## src/rtl/regfile.sv

```systemverilog
// -----------------------------------------------------------------------------
// regfile - ToruMIPS general-purpose register file
//
// 32 x 32-bit registers. There are two combinational read ports for decode and
// one synchronous write port driven from write-back. Register $0 is hardwired
// to zero.
//
// Configuration macro:
//   REGFILE_BYPASS_EN - when defined, a write in the current cycle is forwarded
//                       to any enabled read port that reads the same non-zero
//                       index. When undefined, such a read returns the old
//                       value, and the new value is visible after the edge.
//
// Parameters:
//   DATA_W - register width (RegBus)
//   ADDR_W - register index width (RegAddrBus)
//   NREG   - number of registers; must equal 2**ADDR_W
//
// Ports:
//   clk    - clock; all state updates on the rising edge
//   rst    - synchronous reset, active low
//   we     - write enable
//   waddr  - write register index (index 0 is dropped)
//   wdata  - write data
//   re1    - read port 1 enable
//   raddr1 - read port 1 index
//   rdata1 - read port 1 data (0 in reset, when disabled, or for $0)
//   re2    - read port 2 enable
//   raddr2 - read port 2 index
//   rdata2 - read port 2 data (same rules as port 1)
// -----------------------------------------------------------------------------
module regfile #(
  parameter int DATA_W = 32,
  parameter int ADDR_W = 5,
  parameter int NREG   = 32
) (
  input  logic              clk,
  input  logic              rst,
  input  logic              we,
  input  logic [ADDR_W-1:0] waddr,
  input  logic [DATA_W-1:0] wdata,
  input  logic              re1,
  input  logic [ADDR_W-1:0] raddr1,
  output logic [DATA_W-1:0] rdata1,
  input  logic              re2,
  input  logic [ADDR_W-1:0] raddr2,
  output logic [DATA_W-1:0] rdata2
);

  logic [DATA_W-1:0] regs_q [NREG];
  logic [DATA_W-1:0] regs_d [NREG];

  // Write port. $0 is forced to zero here so that it can never hold anything
  // else, whatever is presented on the write port.
  always_comb begin
    // NOTE: the whole array gets a default before the conditional update.
    // Without that default, an incomplete assignment in always_comb infers latches.
    regs_d = regs_q;
    if (we && (waddr != '0)) begin
      regs_d[waddr] = wdata;
    end
    regs_d[0] = '0;
  end

  // NOTE: this storage has a reset because one low cycle of rst must clear
  // every register. For that reason the array is built from flops and not
  // from a RAM macro, which cannot be cleared in one cycle.
  always_ff @(posedge clk) begin
    // NOTE: sequential state uses only non-blocking assignments.
    if (!rst) begin
      regs_q <= '{default: '0};
    end else begin
      regs_q <= regs_d;
    end
  end

  // Same-cycle forwarding. The checks for rst, enable and index 0 come first
  // in the read muxes below, so a hit only has to compare indices here.
  logic byp1_hit;
  logic byp2_hit;

`ifdef REGFILE_BYPASS_EN
  assign byp1_hit = we && (waddr == raddr1);
  assign byp2_hit = we && (waddr == raddr2);
`else
  assign byp1_hit = 1'b0;
  assign byp2_hit = 1'b0;
`endif

  // Read port 1: the conditions are tested in priority order.
  always_comb begin
    rdata1 = '0;
    if (!rst || !re1 || (raddr1 == '0)) begin
      rdata1 = '0;
    end else if (byp1_hit) begin
      rdata1 = wdata;
    end else begin
      rdata1 = regs_q[raddr1];
    end
  end

  // Read port 2: uses the same rules as port 1 and is fully independent of it.
  always_comb begin
    rdata2 = '0;
    if (!rst || !re2 || (raddr2 == '0)) begin
      rdata2 = '0;
    end else if (byp2_hit) begin
      rdata2 = wdata;
    end else begin
      rdata2 = regs_q[raddr2];
    end
  end

endmodule
```

## config.mk

```make
export PLATFORM = asap7
export DESIGN_NAME = regfile
export DESIGN_NICKNAME = d
export VERILOG_FILES = /design/src/rtl/regfile.sv
export SDC_FILE = /design/constraint.sdc
export NUM_CORES = 2
export LEC_CHECK = 0
export BUFFER_PORTS_ARGS = -buffer_cell BUFx4_ASAP7_75t_R
export CORE_MARGIN = 2
export CORE_UTILIZATION = 55
export CORNER = WC
export CTS_CLUSTER_SIZE = 16
export DETAILED_ROUTE_END_ITERATION = 8
export PLACE_DENSITY_LB_ADDON = 0.1
export SLEW_MARGIN = 20
export SYNTH_ARGS = -nofsm -noshare
export SYNTH_HDL_FRONTEND = slang
export SYNTH_SLANG_ARGS = --single-unit
```

## constraint.sdc

```tcl
# times in ps, capacitances in fF
create_clock -name clk -period 763 [get_ports clk]
set_input_delay 152.6 -clock clk [delete_from_list [all_inputs] [get_ports clk]]
set_output_delay 152.6 -clock clk [all_outputs]
set_load 1 [all_outputs]
```

## asap7_excerpts/config.mk

```make
# From asap7/config.mk (excerpt)
# A value set with ?= is a default, which the design's own settings replace.
export DONT_USE_CELLS          = *x1p*_ASAP7* *xp*_ASAP7*
export DONT_USE_CELLS          += SDF* ICG*
export PLACE_DENSITY ?= 0.60
export MIN_ROUTING_LAYER       ?= M2
export MIN_CLK_ROUTING_LAYER   ?= M4
export MAX_ROUTING_LAYER       ?= M7
```

## asap7_excerpts/tech.lef

```lef
# From asap7/lef/asap7_tech_1x_201209.lef (excerpt)
LAYER M1
  TYPE ROUTING ;
  DIRECTION VERTICAL ;
  PITCH 0.036 ;
  WIDTH 0.018 ;
END M1
LAYER M2
  TYPE ROUTING ;
  DIRECTION HORIZONTAL ;
  WIDTH 0.018 ;
  PITCH 0.045 0.036 ;
END M2
LAYER M3
  TYPE ROUTING ;
  DIRECTION VERTICAL ;
  PITCH 0.036 ;
  WIDTH 0.018 ;
END M3
LAYER M4
  TYPE ROUTING ;
  DIRECTION HORIZONTAL ;
  PITCH 0.048 ;
  WIDTH 0.024 ;
END M4
LAYER M5
  TYPE ROUTING ;
  DIRECTION VERTICAL ;
  PITCH 0.048 ;
  WIDTH 0.024 ;
END M5
LAYER M6
  TYPE ROUTING ;
  DIRECTION HORIZONTAL ;
  PITCH 0.064 ;
  WIDTH 0.032 ;
END M6
LAYER M7
  TYPE ROUTING ;
  DIRECTION VERTICAL ;
  PITCH 0.064 ;
  WIDTH 0.032 ;
  TYPE ROUTING ;
  DIRECTION VERTICAL ;
END M7
# From asap7/lef/asap7sc7p5t_28_R_1x_220121a.lef (excerpt)
SITE asap7sc7p5t
  CLASS CORE ;
  SIZE 0.054 BY 0.270 ;
END asap7sc7p5t
```

## asap7_excerpts/setRC.tcl

```tcl
# From asap7/setRC.tcl (excerpt)
# kohm/um and fF/um, for estimates until the routed wires are extracted.
set_layer_rc -layer M2 -resistance 4.62311E-02 -capacitance 1.84542E-01
set_layer_rc -layer M3 -resistance 3.63251E-02 -capacitance 1.53955E-01
set_layer_rc -layer M4 -resistance 2.03083E-02 -capacitance 1.89434E-01
set_layer_rc -layer M5 -resistance 1.93005E-02 -capacitance 1.71593E-01
set_layer_rc -layer M6 -resistance 1.18619E-02 -capacitance 1.76146E-01
set_layer_rc -layer M7 -resistance 1.25311E-02 -capacitance 1.47030E-01
set_wire_rc -signal -resistance 3.23151E-02 -capacitance 1.73323E-01
set_wire_rc -clock -resistance 5.13971E-02 -capacitance 1.44549E-01
```

## asap7_excerpts/cells.lib

```liberty
/* Excerpt of the cell library that the flow read, with its values unchanged. It holds, for a
   selection of cell families, the type with the most instances after synthesis. Some cells of the
   worst setup path after layout are included. Delay tables are given for some arcs of that path,
   cut to the rows and columns near its slews and loads. Where several tables fit an arc's edges,
   the slowest sets its delay; tables that set no delay on this path are left out. The other tables
   are samples, cut to their first index points. All files have the units and conditions of the
   first. Everything else is left out. */
/* asap7/lib/NLDM/asap7sc7p5t_AO_RVT_SS_nldm_211120.lib.gz */
library (asap7sc7p5t_AO_RVT_SS_nldm_211120) {
  delay_model : table_lookup;
  capacitive_load_unit (1,ff);
  leakage_power_unit : "1pW";
  time_unit : "1ps";
  voltage_unit : "1V";
  nom_temperature : 100;
  nom_voltage : 0.63;
  operating_conditions (PVT_0P63V_100C) {
    process : 1;
    temperature : 100;
    voltage : 0.63;
  }
  lu_table_template (delay_template_7x7_x1) {
    variable_1 : input_net_transition;
    variable_2 : total_output_net_capacitance;
  }
  cell (AO21x1_ASAP7_75t_R) {
    area : 0.08748;
    pin (Y) {
      direction : output;
      function : "(A1 * A2) + (B)";
      max_capacitance : 46.08;
      timing () {
        related_pin : "B";
        timing_sense : positive_unate;
        timing_type : combinational;
        when : "(!A1 * A2)";
        cell_rise (delay_template_7x7_x1) {
          index_1 ("5, 10, 20");
          index_2 ("0.72, 1.44");
          values ( \
            "19.6543, 24.6058", \
            "21.4816, 26.4092", \
            "25.0036, 29.9268" \
          );
        }
      }
    }
    pin (A1) {
      direction : input;
      capacitance : 0.514506;
      rise_capacitance : 0.514506;
      fall_capacitance : 0.50706;
    }
    pin (A2) {
      direction : input;
      capacitance : 0.528252;
      rise_capacitance : 0.528014;
      fall_capacitance : 0.528252;
    }
    pin (B) {
      direction : input;
      capacitance : 0.529141;
      rise_capacitance : 0.525341;
      fall_capacitance : 0.529141;
    }
  }
  cell (AOI22x1_ASAP7_75t_R) {
    area : 0.1458;
    pin (Y) {
      direction : output;
      function : "(!A1 * !B1) + (!A1 * !B2) + (!A2 * !B1) + (!A2 * !B2)";
      max_capacitance : 46.08;
      timing () {
        related_pin : "A2";
        timing_sense : negative_unate;
        timing_type : combinational;
        when : "(A1 * !B1 * B2)";
        cell_fall (delay_template_7x7_x1) {
          index_1 ("20, 40");
          index_2 ("0.72, 1.44");
          values ( \
            "16.2078, 19.618", \
            "21.0132, 25.605" \
          );
        }
      }
    }
    pin (A1) {
      direction : input;
      capacitance : 0.987656;
      rise_capacitance : 0.987656;
      fall_capacitance : 0.974567;
    }
    pin (A2) {
      direction : input;
      capacitance : 1.12209;
      rise_capacitance : 1.12209;
      fall_capacitance : 1.12164;
    }
    pin (B1) {
      direction : input;
      capacitance : 0.901128;
      rise_capacitance : 0.901128;
      fall_capacitance : 0.89825;
    }
    pin (B2) {
      direction : input;
      capacitance : 1.03835;
      rise_capacitance : 1.02874;
      fall_capacitance : 1.03835;
    }
  }
}
/* asap7/lib/NLDM/asap7sc7p5t_INVBUF_RVT_SS_nldm_220122.lib.gz */
library (asap7sc7p5t_INVBUF_RVT_SS_nldm_211120) {
  lu_table_template (delay_template_7x7_x1) {
    variable_1 : input_net_transition;
    variable_2 : total_output_net_capacitance;
  }
  cell (BUFx16f_ASAP7_75t_R) {
    area : 0.32076;
    pin (Y) {
      direction : output;
      function : "A";
      max_capacitance : 737.28;
      timing () {
        related_pin : "A";
        timing_sense : positive_unate;
        timing_type : combinational;
        cell_rise (delay_template_7x7_x1) {
          index_1 ("5, 10");
          index_2 ("11.52, 23.04, 46.08");
          values ( \
            "26.5336, 32.2779, 42.6197", \
            "28.2967, 34.0509, 44.3904" \
          );
        }
      }
    }
    pin (A) {
      direction : input;
      capacitance : 2.1762;
      rise_capacitance : 2.1762;
      fall_capacitance : 2.17447;
    }
  }
  cell (BUFx2_ASAP7_75t_R) {
    area : 0.0729;
    leakage_power () {
      value : 1885.9;
    }
    pin (Y) {
      direction : output;
      function : "A";
      max_capacitance : 92.16;
    }
    pin (A) {
      direction : input;
      capacitance : 0.5065;
      rise_capacitance : 0.5065;
      fall_capacitance : 0.506375;
    }
  }
  cell (BUFx4_ASAP7_75t_R) {
    area : 0.10206;
    pin (Y) {
      direction : output;
      function : "A";
      max_capacitance : 184.32;
      timing () {
        related_pin : "A";
        timing_sense : positive_unate;
        timing_type : combinational;
        cell_fall (delay_template_7x7_x1) {
          index_1 ("40, 80");
          index_2 ("2.88, 5.76");
          values ( \
            "52.3152, 57.8161", \
            "66.2139, 71.813" \
          );
        }
      }
    }
    pin (A) {
      direction : input;
      capacitance : 0.511385;
      rise_capacitance : 0.511385;
      fall_capacitance : 0.510635;
    }
  }
}
/* asap7/lib/NLDM/asap7sc7p5t_OA_RVT_SS_nldm_211120.lib.gz */
library (asap7sc7p5t_OA_RVT_SS_nldm_211120) {
  lu_table_template (delay_template_7x7_x1) {
    variable_1 : input_net_transition;
    variable_2 : total_output_net_capacitance;
  }
  cell (OA211x2_ASAP7_75t_R) {
    area : 0.11664;
    leakage_power () {
      value : 2244.72;
    }
    pin (Y) {
      direction : output;
      function : "(A1 * B * C) + (A2 * B * C)";
      max_capacitance : 92.16;
      timing () {
        related_pin : "B";
        timing_sense : positive_unate;
        timing_type : combinational;
        when : "(A1 * !A2 * C)";
        cell_fall (delay_template_7x7_x1) {
          index_1 ("10, 20, 40");
          index_2 ("2.88, 5.76, 11.52");
          values ( \
            "60.556, 70.6417, 87.2095", \
            "63.7964, 73.8898, 90.4312", \
            "70.8505, 80.9167, 97.4909" \
          );
        }
      }
    }
    pin (A1) {
      direction : input;
      capacitance : 0.452518;
      rise_capacitance : 0.450054;
      fall_capacitance : 0.452518;
    }
    pin (A2) {
      direction : input;
      capacitance : 0.481403;
      rise_capacitance : 0.481403;
      fall_capacitance : 0.480953;
    }
    pin (B) {
      direction : input;
      capacitance : 0.364942;
      rise_capacitance : 0.364942;
      fall_capacitance : 0.359935;
    }
    pin (C) {
      direction : input;
      capacitance : 0.375156;
      rise_capacitance : 0.375156;
      fall_capacitance : 0.368269;
    }
  }
}
/* asap7/lib/NLDM/asap7sc7p5t_SEQ_RVT_SS_nldm_220123.lib */
library (asap7sc7p5t_SEQ_RVT_SS_nldm_220123) {
  power_lut_template (passive_power_template_7x1) {
    variable_1 : input_transition_time;
  }
  cell (DFFHQNx1_ASAP7_75t_R) {
    area : 0.2916;
    leakage_power () {
      value : 3148.24;
    }
    pin (QN) {
      direction : output;
      function : "IQN";
      max_capacitance : 46.08;
    }
    pin (CLK) {
      direction : input;
      capacitance : 0.446638;
      rise_capacitance : 0.446567;
      fall_capacitance : 0.446638;
      internal_power () {
        when : "(!D * !QN)";
        fall_power (passive_power_template_7x1) {
          index_1 ("5, 10, 20");
          values ( \
            "0.451302, 0.449199, 0.445102" \
          );
        }
      }
    }
    pin (D) {
      direction : input;
      capacitance : 0.524726;
      rise_capacitance : 0.524726;
      fall_capacitance : 0.518657;
    }
    ff (IQN,IQNN) {
      clocked_on : "CLK";
      next_state : "!D";
    }
  }
}
/* asap7/lib/NLDM/asap7sc7p5t_SIMPLE_RVT_SS_nldm_211120.lib.gz */
library (asap7sc7p5t_SIMPLE_RVT_SS_nldm_211120) {
  lu_table_template (delay_template_7x7_x1) {
    variable_1 : input_net_transition;
    variable_2 : total_output_net_capacitance;
  }
  cell (AND2x2_ASAP7_75t_R) {
    area : 0.08748;
    pin (Y) {
      direction : output;
      function : "(A * B)";
      max_capacitance : 92.16;
      timing () {
        related_pin : "B";
        timing_sense : positive_unate;
        timing_type : combinational;
        cell_rise (delay_template_7x7_x1) {
          index_1 ("10, 20, 40");
          index_2 ("1.44, 2.88, 5.76");
          values ( \
            "29.6422, 35.3243, 45.3045", \
            "32.8624, 38.5289, 48.544", \
            "39.1545, 44.7979, 54.791" \
          );
        }
      }
    }
    pin (A) {
      direction : input;
      capacitance : 0.447496;
      rise_capacitance : 0.447496;
      fall_capacitance : 0.437154;
    }
    pin (B) {
      direction : input;
      capacitance : 0.490388;
      rise_capacitance : 0.489888;
      fall_capacitance : 0.490388;
    }
  }
  cell (NAND2x1_ASAP7_75t_R) {
    area : 0.08748;
    leakage_power () {
      value : 1019.9;
    }
    pin (Y) {
      direction : output;
      function : "(!A) + (!B)";
      max_capacitance : 46.08;
    }
    pin (A) {
      direction : input;
      capacitance : 0.924899;
      rise_capacitance : 0.924899;
      fall_capacitance : 0.89242;
    }
    pin (B) {
      direction : input;
      capacitance : 0.924444;
      rise_capacitance : 0.924352;
      fall_capacitance : 0.924444;
    }
  }
  cell (OR3x1_ASAP7_75t_R) {
    area : 0.08748;
    pin (Y) {
      direction : output;
      function : "(A) + (B) + (C)";
      max_capacitance : 46.08;
      timing () {
        related_pin : "C";
        timing_sense : positive_unate;
        timing_type : combinational;
        cell_fall (delay_template_7x7_x1) {
          index_1 ("10, 20");
          index_2 ("0.72, 1.44, 2.88, 5.76");
          values ( \
            "44.2832, 49.8127, 58.8612, 74.3498", \
            "46.2898, 51.8108, 60.8392, 76.32" \
          );
        }
      }
    }
    pin (A) {
      direction : input;
      capacitance : 0.549179;
      rise_capacitance : 0.549179;
      fall_capacitance : 0.548439;
    }
    pin (B) {
      direction : input;
      capacitance : 0.510903;
      rise_capacitance : 0.504309;
      fall_capacitance : 0.510903;
    }
    pin (C) {
      direction : input;
      capacitance : 0.511424;
      rise_capacitance : 0.50249;
      fall_capacitance : 0.511424;
    }
  }
}
```

Yosys cells after proc, flatten, opt, wreduce, memory -nomap -nowiden
Cells that the tools add are included.
{"block": "totals", "register_bits": 1024, "output_inout_bits": 64, "word_cells": 62}
{"block": "op_classes", "order_cmp": 4, "muxes": 11, "n_bitwise": 3, "n_reduce_logical": 12}
{"op": "1024-bit bitwise mux", "n": 1}
{"op": "32-bit binary-select mux with 5-bit select", "n": 2}
{"op": "32-bit two-way mux", "n": 7}
{"op": "32-bit demux with 5-bit select", "n": 1}
{"op": "6-bit >= comparator, second input constant", "n": 3}
{"op": "5-bit inverter with 6-bit output", "n": 3}
{"op": "5-bit logical NOT", "n": 2}
{"op": "6-bit by 1-bit less-than comparator with 1-bit output, second input constant", "n": 1}
{"op": "5-bit nonzero test", "n": 1}
{"op": "1-bit logical OR", "n": 4}
{"op": "1-bit logical NOT", "n": 3}
{"op": "1-bit logical AND", "n": 2}

Logic depth before layout (Yosys ltp)
{"block": "depth", "word_depth": 6, "depth_mapped": 10, "ltp_nobuf": 6}

Worst setup path after synthesis
Ideal clock, no wire load.
{"block": "synth_path", "path_type": "input -> output", "startpoint": "input raddr2[0]", "endpoint": "output rdata2[0]", "arrival_time_ps": 511.2, "required_ps": 610.4, "slack_ps": 99.2, "stages": 8, "path_buffers": 4, "path_cell_list": "BUFx6f -> BUFx3 -> BUFx2 -> OA211x2 -> OR4x1 -> AO222x2 -> OA211x2 -> BUFx3"}
{"block": "synth_between", "elab_chain_len": 5, "word_cells_on_any_way": 7, "classes_between": "mux (4); bitwise (1); reduce/logical (2)"}
{"element": "start: declaration", "line_no": "46", "rtl": "input logic [ADDR_W-1:0] raddr2,"}
{"element": "5-bit inverter with 6-bit output (implied by the code)", "line_no": "110", "rtl": "rdata2 = regs_q[raddr2];"}
{"element": "32-bit binary-select mux with 5-bit select", "line_no": "110"}
{"element": "32-bit two-way mux (implied by the code) (2 in series)", "line_no": "110"}
{"element": "32-bit two-way mux (*)", "line_no": "105", "rtl": "if (!rst || !re2 || (raddr2 == '0)) begin"}
{"element": "end: declaration", "line_no": "47", "rtl": "output logic [DATA_W-1:0] rdata2"}
Mark *: on every way between the ends. The rest lies on a longest branch, timed or not. The select of a mux whose other input is x is not followed.

Final worst setup path
{"block": "layout_path", "startpoint": "input raddr2[0]", "endpoint": "output rdata2[23]"}
The elaborated chain is that of the path after synthesis.

Use of the excerpt's cells after synthesis
{"cell_type": "BUFx2", "n": 1737, "area_um2": 126.627}
{"cell_type": "OA211x2", "n": 1574, "area_um2": 183.591}
{"cell_type": "NAND2x1", "n": 1165, "area_um2": 101.914}
{"cell_type": "DFFHQNx1", "n": 992, "area_um2": 289.267}
{"cell_type": "AO21x1", "n": 878, "area_um2": 76.807}
{"cell_type": "AND2x2", "n": 451, "area_um2": 39.453}
{"cell_type": "OR3x1", "n": 189, "area_um2": 16.534}
{"cell_type": "AOI22x1", "n": 182, "area_um2": 26.536}
{"cell_type": "types not in the excerpt (21)", "n": 907, "area_um2": 72.740}
{"cell_type": "total", "n": 8075, "area_um2": 933.470}

Slew, load and delay along the final worst setup path
Extracted parasitics: loads include the wires, and delays are computed at the effective capacitance, not at the whole load.
{"block": "layout_launch", "path_type": "input -> output", "input_arrival_ps": 152.6}
{"cell_type": "BUFx16f", "pins": "A->Y", "edges": "rise->rise", "wire_delay_in_ps": 0.3, "input_slew_ps": 1.0, "fanout": 17, "output_load_fF": 37.77, "arc_delay_ps": 26.0}
{"cell_type": "BUFx12f", "pins": "A->Y", "edges": "rise->rise", "wire_delay_in_ps": 30.1, "input_slew_ps": 102.6, "fanout": 45, "output_load_fF": 36.86, "arc_delay_ps": 53.7}
{"cell_type": "BUFx3", "pins": "A->Y", "edges": "rise->rise", "wire_delay_in_ps": 26.9, "input_slew_ps": 101.0, "fanout": 6, "output_load_fF": 3.86, "arc_delay_ps": 53.3}
{"cell_type": "AND2x2", "pins": "B->Y", "edges": "rise->rise", "wire_delay_in_ps": 0.5, "input_slew_ps": 27.8, "fanout": 1, "output_load_fF": 0.59, "arc_delay_ps": 32.0}
{"cell_type": "AO21x1", "pins": "B->Y", "edges": "rise->rise", "wire_delay_in_ps": 0.0, "input_slew_ps": 13.4, "fanout": 1, "output_load_fF": 1.32, "arc_delay_ps": 26.7}
{"cell_type": "AOI22x1", "pins": "A2->Y", "edges": "rise->fall", "wire_delay_in_ps": 0.1, "input_slew_ps": 26.3, "fanout": 1, "output_load_fF": 0.61, "arc_delay_ps": 17.2}
{"cell_type": "AND3x1", "pins": "C->Y", "edges": "fall->fall", "wire_delay_in_ps": 0.0, "input_slew_ps": 30.9, "fanout": 1, "output_load_fF": 0.68, "arc_delay_ps": 30.9}
{"cell_type": "OR3x1", "pins": "C->Y", "edges": "fall->fall", "wire_delay_in_ps": 0.1, "input_slew_ps": 14.7, "fanout": 1, "output_load_fF": 1.80, "arc_delay_ps": 52.9}
{"cell_type": "OA211x2", "pins": "B->Y", "edges": "fall->fall", "wire_delay_in_ps": 0.3, "input_slew_ps": 31.8, "fanout": 1, "output_load_fF": 4.96, "arc_delay_ps": 74.3}
{"cell_type": "BUFx4", "pins": "A->Y", "edges": "fall->fall", "wire_delay_in_ps": 2.2, "input_slew_ps": 45.5, "fanout": 1, "output_load_fF": 1.62, "arc_delay_ps": 51.8}
{"block": "layout_path_end", "arrival_time_ps": 632.2, "required_ps": 610.4, "slack_ps": -21.8}

==> impl_metrics.tcl <==
set metrics [dict create \
    outcome "finished, violations left" \
    violations "setup timing" \
    routed_via_density 10.0 \
    drt-initial-drc-count 2077 \
    whs_path_depth 2 \
    synth-seq-area-share 0.310 \
    async_flop_share 0 \
    cts_root_buf "BUFx8" \
    hold_viol_final 0 \
    min_from "rst" \
    holdCritPathClass "input pin to flop" \
    intPower_mw 1.96 \
    yosysMostFrequentCell "BUFx2" \
    power.switching_uw 724 \
    utilization 0.536 \
    slowest_delay_ps 74 \
    vias 72800 \
    drt-wirelength-per-cell_um 4.10 \
    h-tree-depth 3 \
    final.setup.worst_slack_ps -21.8 \
    ys_seq_elements 992 \
    setup-violations-final 17 \
    synth_ff_type "DFFHQNx1" \
    synth_commonest_cells "1737 x BUFx2, 1574 x OA211x2, 1165 x NAND2x1, 992 x DFFHQNx1, 878 x AO21x1" \
    cts_made_buffers 71 \
    dp.cells 7143 \
    synth_area_um2 933 \
    grt_max_degree 111 \
    drc_errors 0 \
    whs_endpoint "regs_q[965]" \
    insertion_delay_ps 154 \
    fin_crit_sh 1.03 \
    regToRegStartpoint "regs_q[142]" \
    largest_registers "regs_q x992" \
    grt-ovfl-total 0 \
    ctsLongestPathBuffers 3 \
    fillers 8776 \
    antenna_cells 0 \
    clk_pin_slew_worst_paths_ps 21 \
    relSlewSlack 0.181 \
    cts_num_sinks 992 \
    gp_congestion 0.627 \
    layout.nets 6941 \
    p_leak_nw 12100 \
    syn-num-nets 8127 \
    reg2regPathDepth 3 \
    maxCapViolCount 0 \
    drt_pre_antenna_iters 7 \
    cp.arrival_ps 632 \
    final_cells 7272 \
    tightest_slew_ps 262 \
    io_buffers 115 \
    cts_tree "done" \
    power_mw 2.70 \
    synth_area_leaders "DFFHQNx1 31%, OA211x2 20%, BUFx2 14%" \
    pin_count 116 \
    combPwrFrac 0.181 \
    start_util 0.557 \
    core_mm2 0.00168 \
    fmax_ghz 1.27 \
    path_class "input pin to output pin" \
    placementRows 151 \
    synth_top_area_share 0.310 \
    yosysWarnings 1 \
    critPathLaunchType "input pin" \
    largest_reg_flops 992 \
    area_growth_pct -3.78 \
    cpMaxStageDelayCell "OA211x2" \
    ir_worst_vdd_mv 1.41 \
    finalCriticalPeriod_ps 785 \
    synth.largest_area_cell "DFFHQNx1" \
    power_frac_seq 0.466 \
    hpwl_um 19100 \
    final_cell_area_um2 898 \
    grt_pass1_wl_um 40700 \
    rsz0062_at_grt "true" \
    slew_violations 0 \
    clkPwrFrac 0.353 \
    cp-end-kind "output pin" \
    die_h_um 45.2 \
    synthDistinctLibCells 29 \
    regMostFlops "regs_q" \
    die_w_um 45.2 \
    switching_share 0.268 \
    grt_pass1_vias 58900 \
    syn_avg_cell_area_um2 0.116 \
    powerDensity_mw_per_mm2 3000 \
    rr_endpoint "regs_q[142]" \
    syn_inst 8075 \
    die-area_mm2 0.00204 \
    drive_gt1_frac 0.407 \
    wl_um 29800 \
    fin_worst_skew_ps 0 \
    regToRegSetupSlack_ps 546 \
    placed_area_um2 862 \
    cp_max_fo 45 \
    grtUsageTotal 0.165 \
    drtAntennaViolNets 0 \
    cp.required_ps 610 \
    path_cells "BUFx16f > BUFx12f > BUFx3 > AND2x2 > AO21x1 > AOI22x1 > AND3x1 > OR3x1 > OA211x2 > BUFx4" \
]
[critical path, delay by kind of cell]
kind / cells / cell delay (ps)
buffers and inverters: 4 / 185
AND/OR/NAND/NOR: 3 / 116
AO/OA/AOI/OAI: 3 / 118
[placed cells by master (no fill, tap or decap), types with 18 or more instances in the layout]
cell      instances
NAND2x1        1165
INVx1           385
AOI22x1         182
BUFx2           195
AND3x1           75
AND2x2          446
OR4x1            19
OA33x2           18
BUFx6f          115
BUFx3            96
BUFx16f          70
BUFx4           105
OA211x2        1574
AO32x1           21
BUFx12f          36
BUFx5            31
DFFHQNx1        992
AO21x1          878
BUFx4f           24
OA21x2           30
OR3x1           188
OAI21x1          61
NOR2x1           75
[cell type report]
class	count	area [um2]	area share
inverter	395	17.7	0.0197
sequential	992	289	0.322
clock inverter	2	0.525	0.000584
clock buffer	76	23.1	0.0257
tap	378	11.0	0.0123
timing repair buffer	621	70.2	0.0782
multi-input combinational	4808	486	0.541
[power by group through the flow]
stage / clock network, mW / logic, mW / registers (mW)
after floorplan: 0 / 0.384 / 1.29
after global placement: 0 / 0.463 / 1.30
after detailed placement: 0 / 0.464 / 1.30
after CTS: 0.948 / 0.468 / 1.26
after global routing: 0.989 / 0.499 / 1.26
final: 0.953 / 0.488 / 1.26
[cells by family after synthesis]
| family | synth area share |
|---|---|
| AOI/OAI and AO/OA | 0.332 |
| buffers and inverters | 0.170 |
| DFF | 0.310 |
| and+or+nand+nor | 0.189 |
[through the flow]
stage | TNS, ps | hold slack, ps | setup slack (ps)
after floorplan | 0 | 149 | 99.2
final | -139 | 91.8 | -21.8
after CTS | -112 | 80.6 | -13.5
after global routing | -172 | 78.9 | -21.0
after detailed placement | -557 | 123 | -39.2
after global placement | -541 | 124 | -41.0
[routing by layer]
metal / vias to the layer above / track usage / routed length [um]
M4: 640 / 0.0621 / 4730
M5: 42 / 0.0332 / 943
M2: 40600 / 0.379 / 10000
M1: 24700 / - / -
M3: 6786 / 0.328 / 14000
M6: 8 / 0.000714 / 36
M7: - / 0.00291 / 33
[worst max path at each step]
stage,slack [ps],start,endpoint
floorplan,99,raddr2[0],rdata2[0]
global placement,-41,raddr2[2],rdata2[4]
detailed placement,-39,raddr2[2],rdata2[4]
CTS,-14,raddr2[0],rdata2[7]
global route,-21,raddr2[0],rdata2[23]
finish,-22,raddr2[0],rdata2[23]
[timing repair]
action                                  in CTS  in global routing
setup buffers                                4                 30
pin swaps                                    1                 14
hold buffers                                 0                  0
endpoints found under the setup margin      50                 61
gates cloned                                 1                  5
resized for setup                           49                115
No activity file was read; power rests on OpenSTA's default activity.
